<file path="src/rtl/nco_pkg.sv">
// Shared types and elaboration-time helpers for the quadrature NCO.
// The quarter-wave table is computed by constant functions, so it never needs an init file.
package nco_pkg;

  localparam int  MAX_ADDR_W = 12;
  localparam int  MAX_Q      = 1 << (MAX_ADDR_W - 2);
  localparam int  IDX_W      = MAX_ADDR_W - 1;
  localparam int  TAB_W      = 16;
  localparam real PI         = 3.14159265358979323846;

  typedef logic [MAX_Q:0][TAB_W-1:0] qtab_t;

  typedef struct packed {
    logic             vld;
    logic             wrap;
    logic             sin_neg;
    logic             cos_neg;
    logic [IDX_W-1:0] sin_idx;
    logic [IDX_W-1:0] cos_idx;
  } s1_t;

  function automatic int quarter_len(input int addr_w);
    return 1 << (addr_w - 2);
  endfunction

  function automatic int peak_amp(input int amp_w);
    return (1 << (amp_w - 1)) - 1;
  endfunction

  // Odd Taylor series; argument never exceeds pi/2, so the error is far below one LSB.
  function automatic real sin_series(input real x);
    real term;
    real sum;
    term = x;
    sum  = x;
    for (int k = 1; k < 12; k++) begin
      term = -term * x * x / $itor((2 * k) * (2 * k + 1));
      sum  = sum + term;
    end
    return sum;
  endfunction

  function automatic qtab_t quarter_sine(input int addr_w, input int amp_w);
    qtab_t tab;
    real   v;
    tab = '0;
    for (int i = 0; i <= quarter_len(addr_w); i++) begin
      v = $itor(peak_amp(amp_w)) *
          sin_series(PI / 2.0 * $itor(i) / $itor(quarter_len(addr_w)));
      tab[i] = TAB_W'($rtoi(v + 0.5));
    end
    return tab;
  endfunction

endpackage

</file>
<file path="src/rtl/nco_qsine_rom.sv">
// Quarter-wave sine magnitude ROM, Q+1 words, two registered read ports
// shared by the sine and cosine paths.
module nco_qsine_rom
  import nco_pkg::*;
#(
  parameter int ADDR_W = 8,
  parameter int AMP_W  = 8
) (
  input  logic             clk,
  input  logic             rst,
  input  logic [IDX_W-1:0] addr_a,
  input  logic [IDX_W-1:0] addr_b,
  output logic [AMP_W-2:0] data_a,
  output logic [AMP_W-2:0] data_b
);

  localparam qtab_t TAB = quarter_sine(ADDR_W, AMP_W);

  logic [AMP_W-2:0] data_a_d, data_a_q;
  logic [AMP_W-2:0] data_b_d, data_b_q;

  always_comb begin
    data_a_d = TAB[addr_a][AMP_W-2:0];
    data_b_d = TAB[addr_b][AMP_W-2:0];
  end

  always_ff @(posedge clk) begin
    if (rst) begin
      data_a_q <= '0;
      data_b_q <= '0;
    end else begin
      data_a_q <= data_a_d;
      data_b_q <= data_b_d;
    end
  end

  assign data_a = data_a_q;
  assign data_b = data_b_q;

endmodule

</file>
<file path="src/rtl/nco_quadrature.sv">
// Quadrature NCO: phase accumulator, quadrant fold, shared quarter-wave ROM,
// sign restore. Three-stage free-running pipeline, one sample per en.
module nco_quadrature
  import nco_pkg::*;
#(
  parameter int PHASE_W = 24,
  parameter int ADDR_W  = 8,
  parameter int AMP_W   = 8
) (
  input  logic                    clk,
  input  logic                    rst,
  input  logic                    en,
  input  logic [PHASE_W-1:0]      freq_word,
  input  logic                    load_freq,
  input  logic [ADDR_W-1:0]       phase_offset,
  input  logic                    sync_clr,
  output logic                    out_valid,
  output logic signed [AMP_W-1:0] cos_out,
  output logic signed [AMP_W-1:0] sin_out,
  output logic                    wrap
);

  localparam int Q = quarter_len(ADDR_W);

  // Returns {negate, table index}; odd quadrants mirror to Q-i, which reaches word Q at i=0.
  function automatic logic [IDX_W:0] fold(input logic [ADDR_W-1:0] ph);
    logic [ADDR_W-2:0] i_lin;
    logic [ADDR_W-2:0] idx;
    i_lin = {1'b0, ph[ADDR_W-3:0]};
    idx   = ph[ADDR_W-2] ? (ADDR_W-1)'(Q) - i_lin : i_lin;
    return {ph[ADDR_W-1], IDX_W'(idx)};
  endfunction

  function automatic logic signed [AMP_W-1:0] apply_sign(input logic [AMP_W-2:0] mag,
                                                         input logic neg);
    logic signed [AMP_W-1:0] m;
    m = signed'({1'b0, mag});
    return neg ? -m : m;
  endfunction

  logic [PHASE_W-1:0]      acc_d, acc_q;
  logic [PHASE_W-1:0]      freq_d, freq_q;
  logic [PHASE_W:0]        step_sum;
  logic [ADDR_W-1:0]       p_sin, p_cos;
  s1_t                     s1_p1_d, s1_p1_q;
  logic [AMP_W-2:0]        sin_mag_p2, cos_mag_p2;
  logic                    vld_p2_d, vld_p2_q;
  logic                    wrap_p2_d, wrap_p2_q;
  logic                    sin_neg_p2_d, sin_neg_p2_q;
  logic                    cos_neg_p2_d, cos_neg_p2_q;
  logic                    out_valid_d, out_valid_q;
  logic                    wrap_d, wrap_q;
  logic signed [AMP_W-1:0] cos_d, cos_q;
  logic signed [AMP_W-1:0] sin_d, sin_q;

  always_comb begin
    step_sum = {1'b0, acc_q} + {1'b0, freq_q};
    freq_d   = load_freq ? freq_word : freq_q;
    acc_d    = acc_q;
    if (sync_clr) begin
      acc_d = '0;
    end else if (en) begin
      acc_d = step_sum[PHASE_W-1:0];
    end
  end

  // Stage 1: lookup phase from the pre-update accumulator, folded indices and signs
  always_comb begin
    p_sin        = acc_q[PHASE_W-1 -: ADDR_W] + phase_offset;
    p_cos        = p_sin + ADDR_W'(Q);
    s1_p1_d      = '0;
    s1_p1_d.vld  = en;
    s1_p1_d.wrap = en & ~sync_clr & step_sum[PHASE_W];
    {s1_p1_d.sin_neg, s1_p1_d.sin_idx} = fold(p_sin);
    {s1_p1_d.cos_neg, s1_p1_d.cos_idx} = fold(p_cos);
  end

  // Stage 2: table reads (registered inside the ROM) with control alongside
  nco_qsine_rom #(
    .ADDR_W (ADDR_W),
    .AMP_W  (AMP_W)
  ) u_rom (
    .clk    (clk),
    .rst    (rst),
    .addr_a (s1_p1_q.sin_idx),
    .addr_b (s1_p1_q.cos_idx),
    .data_a (sin_mag_p2),
    .data_b (cos_mag_p2)
  );

  always_comb begin
    vld_p2_d     = s1_p1_q.vld;
    wrap_p2_d    = s1_p1_q.wrap;
    sin_neg_p2_d = s1_p1_q.sin_neg;
    cos_neg_p2_d = s1_p1_q.cos_neg;
  end

  // Stage 3: sign restore; outputs hold when no sample arrives
  always_comb begin
    out_valid_d = vld_p2_q;
    cos_d       = cos_q;
    sin_d       = sin_q;
    wrap_d      = wrap_q;
    if (vld_p2_q) begin
      cos_d  = apply_sign(cos_mag_p2, cos_neg_p2_q);
      sin_d  = apply_sign(sin_mag_p2, sin_neg_p2_q);
      wrap_d = wrap_p2_q;
    end
  end

  always_ff @(posedge clk) begin
    if (rst) begin
      acc_q        <= '0;
      freq_q       <= '0;
      s1_p1_q      <= '0;
      vld_p2_q     <= 1'b0;
      wrap_p2_q    <= 1'b0;
      sin_neg_p2_q <= 1'b0;
      cos_neg_p2_q <= 1'b0;
      out_valid_q  <= 1'b0;
      wrap_q       <= 1'b0;
      cos_q        <= '0;
      sin_q        <= '0;
    end else begin
      acc_q        <= acc_d;
      freq_q       <= freq_d;
      s1_p1_q      <= s1_p1_d;
      vld_p2_q     <= vld_p2_d;
      wrap_p2_q    <= wrap_p2_d;
      sin_neg_p2_q <= sin_neg_p2_d;
      cos_neg_p2_q <= cos_neg_p2_d;
      out_valid_q  <= out_valid_d;
      wrap_q       <= wrap_d;
      cos_q        <= cos_d;
      sin_q        <= sin_d;
    end
  end

  assign out_valid = out_valid_q;
  assign cos_out   = cos_q;
  assign sin_out   = sin_q;
  assign wrap      = wrap_q;

endmodule
</file>
<file path="config.mk">
export PLATFORM = ihp-sg13g2
export DESIGN_NAME = nco_quadrature
export DESIGN_NICKNAME = d
export VERILOG_FILES = /design/src/rtl/nco_pkg.sv /design/src/rtl/nco_qsine_rom.sv /design/src/rtl/nco_quadrature.sv
export SDC_FILE = /design/constraint.sdc
export NUM_CORES = 1
export LEC_CHECK = 0
export BUFFER_PORTS_ARGS = -buffer_cell sg13g2_buf_2
export CAP_MARGIN = 20
export CORE_ASPECT_RATIO = 0.5
export CORE_MARGIN = 20
export CORE_UTILIZATION = 42
export DETAILED_ROUTE_END_ITERATION = 6
export HOLD_SLACK_MARGIN = 0.02
export SLEW_MARGIN = 15
export SYNTH_ARGS = -nofsm -noshare
export SYNTH_HDL_FRONTEND = slang
export SYNTH_SLANG_ARGS = --single-unit
</file>
<file path="constraint.sdc">
create_clock -name clk -period 5.4 [get_ports clk]
set_input_delay 1.08 -clock clk [delete_from_list [all_inputs] [get_ports clk]]
set_output_delay 1.08 -clock clk [all_outputs]
set_load 0.01 [all_outputs]
</file>
; After elaboration in Yosys (flattened, before gate mapping)
; Memory sizes are Yosys's and may differ from the RTL's. A register that Yosys moved wholly into a read port is not among the register bits.
; Cells that the tools add are included.
[word_totals]
ff_bits = 96
romBits = 65536
out_inout_bits = 18
word_cells = 41
n_memories = 2
[mem_list]
columns = memory, words, word_bits, read_ports, rd_clocked_by_memory_dff, wr, line
row1 = (name not given), 2048, 16, 1, 1, 0, nco_qsine_rom.sv:24  ; data_b_d = TAB[addr_b][AMP_W-2:0];
row2 = (name not given), 2048, 16, 1, 1, 0, nco_qsine_rom.sv:23  ; data_a_d = TAB[addr_a][AMP_W-2:0];
[op_classes]
n_addsub = 7
n_mux = 4
bitwise = 5
reduce_logical = 3
[op_table]
columns = cell, n
row1 = $add A24 B24 Y25, 1
row2 = $mux W8, 2
row3 = $neg A7 Y8, 2
row4 = $mux W7, 2
row5 = $sub A7 B6 Y7 const A, 2
row6 = $add A8 B7 Y8 const B, 1
row7 = $add A8 B8 Y8, 1
row8 = $reduce_or A2 Y1, 3
row9 = $not A1 Y1, 3
row10 = $and A1 B1 Y1, 2

; Logic depth before layout (Yosys ltp)
; Gate-level depths: netlist of the first run.
[depth]
word_depth = 4
mapped_depth = 14
depth_no_buf = 12

; Worst setup path after synthesis of the first run
; Ideal clock, no wire load.
[synth_timing]
path_kind = input -> register
start = in phase_offset[0]
end = reg s1_p1_q[3] (netlist name)
t_arrival_ns = 2.466
t_required_ns = 5.278
path_slack_ns = 2.812
stages = 13
cell_sequence = buf_2 > a22oi_1 > o21ai_1 > a21oi_1 > o21ai_1 > o21ai_1 > nand3_1 > a21oi_2 > xnor2_1 > buf_2 > nand2_1 > xor2_1 > nor2_1
[synth_between]
elab_chain_len = 4
[synth_lines]
columns = element, line
row1 = "start, declared", nco_quadrature.sv:15  ; input logic [ADDR_W-1:0] phase_offset,
row2 = $add A8 B8 Y8 (*), nco_quadrature.sv:69  ; p_sin = acc_q[PHASE_W-1 -: ADDR_W] + phase_offset;
row3 = $add A8 B7 Y8 (*), nco_quadrature.sv:70  ; p_cos = p_sin + ADDR_W'(Q);
row4 = $sub A7 B6 Y7, nco_quadrature.sv:30  ; idx = ph[ADDR_W-2] ? (ADDR_W-1)'(Q) - i_lin : i_lin;
row5 = $mux W7 (*), nco_quadrature.sv:30
row6 = "end signal, assigned", nco_quadrature.sv:127  ; s1_p1_q <= s1_p1_d;
row7 = "end, declared", nco_quadrature.sv:45  ; s1_t s1_p1_d, s1_p1_q;
; Every way passes the cells marked *; elsewhere a longest branch is shown, timed or not.
; A chain may end at the register's enable or synchronous reset.

; Worst setup path after layout of the first run
; Ends and elaborated chain as after synthesis.

==> run metrics, run 1 <==
PwrDens=around 140 nW/µm²; Area Overhead vs Synth=13.9%; layout cell share with drive strength beyond 1=0.0704; Worst setup EP type=register; internal power=~1.6 mW; fillers=roughly 1700; status=finished with violations; total global routing overflow=0; placed instance area=between 10000 and 15000 µm²; GRT Overall Usage=0.0634; largest net degree at the start of global routing=17; # diodes=0; final WL=about 22000 µm; vias in the first global route=6234; P_leak=approximately 950 nW; flops & latches, synth=between 100 and 150; Detailed Routing Iterations Pass 1=4; IO buf count=54; synthesized instance count=947; compound-gate portion of the synthesized area=0.180; initial drt markers=250; Clock Pin Slew Worst Setup and Hold Paths=around 0.03 ns; Netlist cell types=34; first-pass GRT wire length=between 30000 and 40000 µm; Clock power frac=0.334; Startpoint Class=primary input; register area share after synthesis=0.389; max-fanout violation count=1; DRC viols=0; Critical Path RT=around 5.6 ns; WL/cell=between 15 and 20 µm; hold crit path type=register to register; placed cell count=around 1100; Worst Hold Path EP=out_valid_d; via/cell ratio=~5.7; Setup Buffers After CTS=0; critical path class=primary input to register; combinational power share=0.125; die area=~47000 µm²; skew final=between 0.006 and 0.007 ns; fmax=around 0.38 GHz; standard-cell rows=31; most common cell after layout, fill and taps aside=nor2_1; Syn. warnings=1; critical path arrival=2.82 ns; worst reg-to-reg path cell count=12; hold_sp=vld_p2_d; initial antenna violation count=0; post-route setup TNS=0 ns; Mapped Avg Cell Area=roughly 13 µm²; max cap viols=0; post-CTS sizing=0; simple-gate area share of the yosys netlist=0.263; CP startpoint=phase_offset[0]; Max clock buf depth=2; reg2reg end=acc_q[14]; hold-fix buffers at CTS=0; hold slack=between 0.2 and 0.3 ns; fin nets=roughly 1100; fin cells=1108; RSZ-0062 raised after global routing=false; largest family of logic cells by synthesized area=simple AND/OR/NAND/NOR gates; Die Ht=around 160 µm; Worst VDD drop=approximately 3200 µV; worst reg-to-reg setup slack=approximately 3.1 ns; Tcrit/Tclk final=0.488; CTS tree=done; failing checks=max-fanout violations; routability-driven placement congestion ratio=about 0.48; Die X-Extent=286 µm; H-tree Lvls=4; Vias=between 6000 and 7000; highest net fanout along the worst path=8; Clock Sinks=approximately 100; Final Hold Viols=0; Seq pwr share=0.540; Slew Limit Fails=0; switching pwr=between 0.4 and 0.5 mW; reg-to-reg startpoint=freq_q[2]; mux contribution to synthesized area=0.00428; fin area=~15000 µm²; Worst-Margin Slew=roughly 0.45 ns; DP Wirelength=~17000 µm; clock root buffer=buf_8; Post-DRT Antenna Nets=0; tap cells=0; IO Pins=55; crit path time final=2.64 ns; # setup viols final=0; XOR/XNOR Fraction of Synth Area=0.0924; clock latency on the worst-skew pair=~0.30 ns; synthesized area=about 13000 µm²; Slew HR=0.819; most frequent cells in the layout=nor2_1, nand2_1, a21oi_1, dfrbpq_1, tiehi; Worst Hold Path Cells=1; Starting Density=0.442; sw frac=0.202; Core Footprint=roughly 29000 µm²; Num CTS Buffers=17
==> routing by layer <==
layer	track usage	wire, µm
Metal5	0	65
Metal4	0.000283	602
Metal3	0.0926	8630
Metal2	0.170	12600
==> kinds of logic after synthesis <==
family / Yosys count
AO/OA/AOI/OAI: 235
XOR/XNOR: 81
buffers and inverters: 120
flip-flops: 101
multiplexers: 3
other: 1
AND/OR/NAND/NOR: 406
==> Yosys cell counts (all sizes together) <==
library cell | count | share of area
a21o | 9 | 0.0090
a21oi | 109 | 0.079
a221oi | 14 | 0.016
a22oi | 20 | 0.017
and2 | 15 | 0.011
and3 | 3 | 0.0030
and4 | 1 | 0.0011
buf | 82 | 0.054
dfrbpq | 101 | 0.39
inv | 38 | 0.016
mux2 | 3 | 0.0043
nand2 | 109 | 0.063
nand2b | 42 | 0.030
nand3 | 27 | 0.019
nand3b | 3 | 0.0030
nand4 | 10 | 0.0086
nor2 | 119 | 0.068
nor2b | 26 | 0.019
nor3 | 33 | 0.024
nor4 | 4 | 0.0034
o21ai | 83 | 0.059
or2 | 11 | 0.0080
or3 | 2 | 0.0020
or4 | 1 | 0.0011
tiehi | 1 | 0.00057
xnor2 | 48 | 0.055
xor2 | 33 | 0.038
==> final cells by class <==
type | instances | area (µm²) | share of cell area
repair buffers | 115 | 933 | 0.0643
flip-flops and latches | 101 | 4950 | 0.341
tie cells | 101 | 733 | 0.0505
clock inverters | 11 | 59.9 | 0.00413
clock buffers | 17 | 749 | 0.0517
inverters | 38 | 207 | 0.0143
multi-input cells | 725 | 6870 | 0.474
==> per-stage QoR <==
stage | setup WS (ns) | total power, mW | util
after global routing | 2.59 | 2.12 | 0.504
after detailed placement | 2.48 | 1.36 | 0.476
after CTS | 2.78 | 2.05 | 0.504
final | 2.76 | 2.04 | 0.504
after floorplan | 2.81 | 1.30 | -
after global placement | 2.56 | 1.36 | 0.476
==> worst max path at each step <==
stage	to	slack [ns]	depth (start not counted)
final	s1_p1_q[3]	2.76	13
after CTS	s1_p1_q[3]	2.78	13
after global placement	s1_p1_q[3]	2.56	13
after detailed placement	s1_p1_q[3]	2.48	13
after floorplan	s1_p1_q[3]	2.81	13
after global routing	s1_p1_q[4]	2.59	13
==> critical path, cell delays in order <==
cell     delay (ns)
buf_2          0.09
a22oi_1        0.12
o21ai_1        0.12
a21oi_1        0.09
o21ai_1        0.11
o21ai_1        0.19
nand3_1        0.14
a21oi_2        0.13
xnor2_1        0.27
buf_1          0.22
nand2_1        0.10
xor2_1         0.11
nor2_1         0.05
==> flip-flops by register name (all words and copies together) (netlist names) <==
signal,cells
u_rom.data_b,7
out_valid_d,1
cos_out,8
wrap_p2_d,1
wrap_p2_q,1
sin_neg_p2_q,1
out_valid,1
sin_neg_p2_d,1
wrap,1
vld_p2_d,1
s1_p1_q,13
cos_neg_p2_d,1
freq_q,24
u_rom.data_a,7
cos_neg_p2_q,1
acc_q,24
sin_out,8
==> power by group through the flow <==
stage	Combinational (mW)	Sequential, mW	Clock, mW
final	0.256	1.10	0.682
after global routing	0.288	1.11	0.726
after CTS	0.253	1.10	0.698
after global placement	0.250	1.11	0
after floorplan	0.207	1.09	0
after detailed placement	0.252	1.11	0
No activity file was read; power rests on OpenSTA's default activity.
==> inputs of run 2 (changes only) <==
==> constraint.sdc (replaced) <==
create_clock -name clk -period 2.75 [get_ports clk]
set_input_delay 0.55 -clock clk [delete_from_list [all_inputs] [get_ports clk]]
set_output_delay 0.55 -clock clk [all_outputs]
set_load 0.01 [all_outputs]
==> run 2 against run 1 <==
Net effect: the run still ends with max-fanout violations unresolved; global-route usage grew 0.23 points; first-iteration DRC count grew 22%; total power grew 96%; sequential share of layout area is essentially flat; final area is essentially flat; hold slack worse by 0.0029 ns; utilization barely moved; critical endpoint is now acc_q[14]; sequential power grew 96%; register-to-register slack got worse by 2.6 ns; largest power group unchanged.
==> run metrics, run 2 (synthesis gave the netlist of run 1 again) <==
routability-driven placement congestion ratio=0.473 (was 0.479); crit path time final=about 2.3 ns; hold slack=0.252 ns (was 0.255 ns); Clock Sinks=101 (unchanged); Max clock buf depth=2 (unchanged); placed instance area=13700 µm² (about the same); DRC viols=0 (unchanged); critical path arrival=2.46 ns (was 2.82 ns); hold-fix buffers at CTS=0 (unchanged); tap cells=0 (unchanged); total global routing overflow=0 (unchanged); Worst-Margin Slew=0.441 ns (was 0.453 ns); final WL=22600 µm (was 21900 µm); top flop regs=acc_q (24), freq_q (24), s1_p1_q (13) (unchanged); P_leak=955 nW (about the same); switching pwr=0.804 mW (was 0.412 mW); Finished Core Util=0.503 (was 0.504); Final Hold Viols=0 (unchanged); worst setup margin=0.464 ns (was 2.76 ns); skew final=0.00733 ns (was 0.00698 ns); CTS tree=done (unchanged); Tcrit/Tclk final=0.831; CP cell instances=a22oi_1 > a221oi_1 > o21ai_1 > or2_2 > o21ai_1 > a21oi_1 > o21ai_1 > o21ai_1 > a22oi_1 > mux2_1 > o21ai_1 > nand2b_1 (was buf_2 > a22oi_1 > o21ai_1 > a21oi_1 > o21ai_1 > o21ai_1 > nand3_1 > a21oi_2 > xnor2_1 > buf_1 > nand2_1 > xor2_1 > nor2_1); PwrDens=276 nW/µm² (was 141 nW/µm²); fin cells=1107 (was 1108); clock latency on the worst-skew pair=0.30 ns (about the same); Slew Limit Fails=0 (unchanged); Worst VDD drop=4640 µV (was 3190 µV); Critical Path RT=2.93 ns (was 5.58 ns); max incr delay on CP=0.26 ns (was 0.27 ns); most common cell type on the critical path=o21ai_1 (unchanged); fin nets=1135 (was 1136); H-tree Lvls=4 (unchanged); # diodes=0 (unchanged); Setup Buffers After CTS=0 (unchanged); standard-cell rows=31 (unchanged); initial antenna violation count=0 (unchanged); status=finished with violations (unchanged); Startpoint Class=register (was primary input); total design power=4.00 mW (was 2.04 mW); IO Pins=55 (unchanged); Die Ht=163 µm (unchanged); DP Wirelength=17500 µm (was 17200 µm); FF+latch area=4950 µm² (unchanged); most frequent cells in the layout=nor2_1, nand2_1, a21oi_1, dfrbpq_1, tiehi (unchanged); Clock power frac=0.334 (about the same); Multi-input gate area=6870 µm² (unchanged); post-route setup TNS=0 ns (unchanged); combinational power share=0.126 (was 0.125); IO buf count=54 (unchanged); highest net fanout along the worst path=5 (was 8); Num CTS Buffers=17 (unchanged); worst reg-to-reg setup slack=0.46 ns (was 3.11 ns); Core Footprint=28800 µm² (unchanged); Detailed Routing Iterations Pass 1=5 (was 4); die area=46700 µm² (unchanged); Clock Pin Slew Worst Setup and Hold Paths=0.03 ns (about the same); Vias=6359 (was 6288); first-pass GRT wire length=37600 µm (was 36600 µm); max-fanout violation count=1 (unchanged); max cap viols=0 (unchanged); sw frac=0.201 (was 0.202); Post-DRT Antenna Nets=0 (unchanged); placed cell count=1079 (was 1080); CP max-delay cell=a221oi_1 (was xnor2_1); hold crit path type=register to register (unchanged); Worst setup EP type=register (unchanged); # setup viols final=0 (unchanged); GRT Overall Usage=0.0658 (was 0.0634); fillers=1726 (was 1717); Seq pwr share=0.540 (about the same); RSZ-0062 raised after global routing=false (unchanged); most common cell after layout, fill and taps aside=nor2_1 (unchanged); clock root buffer=buf_8 (unchanged); failing checks=max-fanout violations (unchanged); WL/cell=20.4 µm (was 19.8 µm); layout cell share with drive strength beyond 1=0.0705 (was 0.0704); fin area=14500 µm² (about the same); Slew HR=0.824 (was 0.819); critical path class=register to register (was primary input to register); Starting Density=0.442 (unchanged); Area Overhead vs Synth=13.9% (about the same); via/cell ratio=5.74 (was 5.68); vias in the first global route=6319 (was 6234); Die X-Extent=286 µm (unchanged); post-CTS sizing=0 (unchanged); initial drt markers=305 (was 250); internal power=3.19 mW (was 1.63 mW); fmax=approximately 0.44 GHz; largest net degree at the start of global routing=17 (unchanged); pre-CTS WS=0.364 ns (was 2.48 ns)
run 2: final cells by class:
type	instances	area share
inverter	38	0.0143
tie	101	0.0506
sequential	101	0.341
clock buffer	17	0.0517
multi-input combinational	725	0.474
clock inverter	11	0.00413
timing repair buffer	114	0.0638
run 2: per-layer routing:
metal	vias to the layer above	track usage	routed length [µm]
Metal1	3441	-	-
Metal4	0	0	835
Metal3	169	0.0950	8780
Metal5	-	0	0
Metal2	2749	0.178	13000
run 2: power by group through the flow:
stage	combinational [mW]	sequential, mW	clock (mW)
global route	0.564	2.17	1.43
CTS	0.500	2.16	1.37
floorplan	0.407	2.15	0
finish	0.503	2.16	1.34
detailed placement	0.497	2.18	0
global placement	0.488	2.18	0
run 2: final timing paths:
path              from         to  cells past startpoint
min reg2reg  wrap_p2_d  wrap_p2_q                      1
max          freq_q[2]  acc_q[14]                     12
min          wrap_p2_d  wrap_p2_q                      1
max reg2reg  freq_q[2]  acc_q[14]                     12
run 2: worst max-delay path: cells and delay by family, from the launching register on:
family           cells  cell delay, ns
flip-flops           1            0.23
AO/OA/AOI/OAI        9            1.47
multiplexers         1            0.22
AND/OR/NAND/NOR      2            0.23
==> inputs of run 3 (changes only) <==
==> constraint.sdc (replaced) <==
create_clock -name clk -period 2.2 [get_ports clk]
set_input_delay 0.44 -clock clk [delete_from_list [all_inputs] [get_ports clk]]
set_output_delay 0.44 -clock clk [all_outputs]
set_load 0.01 [all_outputs]
==> run 3 against run 2 <==
Net effect: the flow still finishes with violations (max-fanout violations); global-route usage fell by 0.068 points; sequential share of layout area shrank 0.16 points; wire length is 0.27% lower; cell count is 0.99% higher; sequential power is 25% higher; via count decreased by 0.74%; count of clock-buffer cells in the layout is the same; clock skew shrank 0.0026 ns; hold slack improved by 0.0066 ns; critical path type unchanged.
==> run metrics, run 3 (synthesis gave the netlist of run 1 again) <==
Vias=6312 (was 6359); die area=46700 µm² (unchanged); most frequent cells in the layout=nor2_1, nand2_1, a21oi_1, tiehi, dfrbpq_1 (was nor2_1, nand2_1, a21oi_1, dfrbpq_1, tiehi); # setup viols final=0 (unchanged); highest net fanout along the worst path=5 (unchanged); H-tree Lvls=4 (unchanged); Detailed Routing Iterations Pass 1=4 (was 5); RSZ-0062 raised after global routing=true (was false); worst reg-to-reg path cell count=12 (unchanged); most common cell type on the critical path=o21ai_1 (unchanged); first-pass GRT wire length=37600 µm (about the same); Worst setup EP type=register (unchanged); layout cell share with drive strength beyond 1=0.0751 (was 0.0705); Die Ht=163 µm (unchanged); Starting Density=0.442 (unchanged); max incr delay on CP=0.23 ns (was 0.26 ns); hold crit path type=register to register (unchanged); final WL=22500 µm (was 22600 µm); Max clock buf depth=2 (unchanged); IO Pins=55 (unchanged); critical path class=register to register (unchanged); WL/cell=20.1 µm (was 20.4 µm); IO buf count=54 (unchanged); failing checks=max-fanout violations (unchanged); Num CTS Buffers=17 (unchanged); status=finished with violations (unchanged); tap cells=0 (unchanged); CP cell instances=nor2_1 > a221oi_1 > o21ai_1 > or2_2 > o21ai_1 > a21oi_1 > o21ai_1 > o21ai_1 > a22oi_1 > mux2_1 > nor3_2 > nand2b_1 (was a22oi_1 > a221oi_1 > o21ai_1 > or2_2 > o21ai_1 > a21oi_1 > o21ai_1 > o21ai_1 > a22oi_1 > mux2_1 > o21ai_1 > nand2b_1); fmax=0.490 GHz (was 0.437 GHz); PwrDens=343 nW/µm² (was 276 nW/µm²); most common cell after layout, fill and taps aside=nor2_1 (unchanged); CP max-delay cell=o21ai_1 (was a221oi_1); Post-DRT Antenna Nets=0 (unchanged); Startpoint Class=register (unchanged); Clock Sinks=101 (unchanged); largest net degree at the start of global routing=17 (unchanged); DRC viols=0 (unchanged); clock root buffer=buf_8 (unchanged); CTS tree=done (unchanged); clock latency on the worst-skew pair=0.30 ns (about the same); Slew HR=0.854 (was 0.824); P_leak=941 nW (was 955 nW); crit path time final=2.04 ns (was 2.29 ns); critical path arrival=2.22 ns (was 2.46 ns); Slew Limit Fails=0 (unchanged); Die X-Extent=286 µm (unchanged); vias in the first global route=6348 (was 6319); total global routing overflow=0 (unchanged); top flop regs=acc_q (24), freq_q (24), s1_p1_q (13) (unchanged); max-fanout violation count=1 (unchanged); Critical Path RT=2.38 ns (was 2.93 ns); Worst-Margin Slew=0.367 ns (was 0.441 ns); standard-cell rows=31 (unchanged); routability-driven placement congestion ratio=0.474 (was 0.473); initial antenna violation count=0 (unchanged); Core Footprint=28800 µm² (unchanged); GRT Overall Usage=0.0651 (was 0.0658); via/cell ratio=5.65 (was 5.74); total design power=5.00 mW (was 4.00 mW); Clock Pin Slew Worst Setup and Hold Paths=0.03 ns (about the same); Tcrit/Tclk final=0.928 (was 0.831); Worst Hold Path Cells=1 (unchanged); Final Hold Viols=0 (unchanged); # diodes=0 (unchanged); skew final=0.00471 ns (was 0.00733 ns); Worst VDD drop=6740 µV (was 4640 µV); hold-fix buffers at CTS=0 (unchanged); Area Overhead vs Synth=14.6% (was 13.9%); initial drt markers=260 (was 305); fin nets=1146 (was 1135); Finished Core Util=0.507 (was 0.503); max cap viols=0 (unchanged); DP Wirelength=17900 µm (was 17500 µm)
[run 3: changes by cell type in the layout (fill, tap and decap cells not counted), sizes merged]
| cell | change |
|---|---|
| buf | +11 |
[run 3: per-stage QoR]
step / std cells / hold WS [ns] / cell area [µm²] / TNS [ns] / worst slack [ns]
after floorplan: 1047 / 0.246 / 13500 / 0 / 0.252
after global placement: 1085 / 0.249 / 13700 / 0 / 0.0914
after detailed placement: 1085 / 0.251 / 13700 / -0.0376 / -0.0144
after CTS: 1113 / 0.253 / 14500 / 0 / 0.0746
after global routing: 1118 / 0.262 / 14600 / -0.0210 / -0.0210
final: 1118 / 0.259 / 14600 / 0 / 0.158
[run 3: path summary, 6_finish.rpt]
| kind | slack (ns) | end | start |
|---|---|---|---|
| worst min-delay path | 0.26 | cos_neg_p2_q | cos_neg_p2_d |
| worst max-delay path | 0.16 | acc_q[14] | freq_q[1] |
| worst max register to register | 0.16 | acc_q[14] | freq_q[1] |
| worst min register to register | 0.26 | cos_neg_p2_q | cos_neg_p2_d |
[run 3: power breakdown]
group | internal [mW] | switching [mW]
registers | 2.63 | 0.0790
logic | 0.263 | 0.362
clock network | 1.10 | 0.565
total | 4.00 | 1.01
[run 3: final cells by class]
type	instances	area, µm²
timing repair buffer	125	1010
clock buffer	17	749
sequential	101	4960
fill	1760	14200
inverter	38	207
multi-input combinational	725	6880
tie	101	733
clock inverter	11	59.9
[run 3: timing repair]
item                                    CTS  global route
gates resized for setup                   0             6
setup buffers                             0             5
endpoints found under the setup margin    0            11
[run 3: routing by layer]
layer	share of wire	global-route usage	wire [µm]
Metal2	0.59	0.177	13200
Metal3	0.39	0.0934	8700
Metal4	0.027	0	604
Metal5	0.000089	0	2
[run 3: critical path, delay by kind of cell, from the launching register on]
kind,cells,cell delay [ns]
mux,1,0.21
compound gates,7,1.09
flops,1,0.22
simple gates,4,0.40
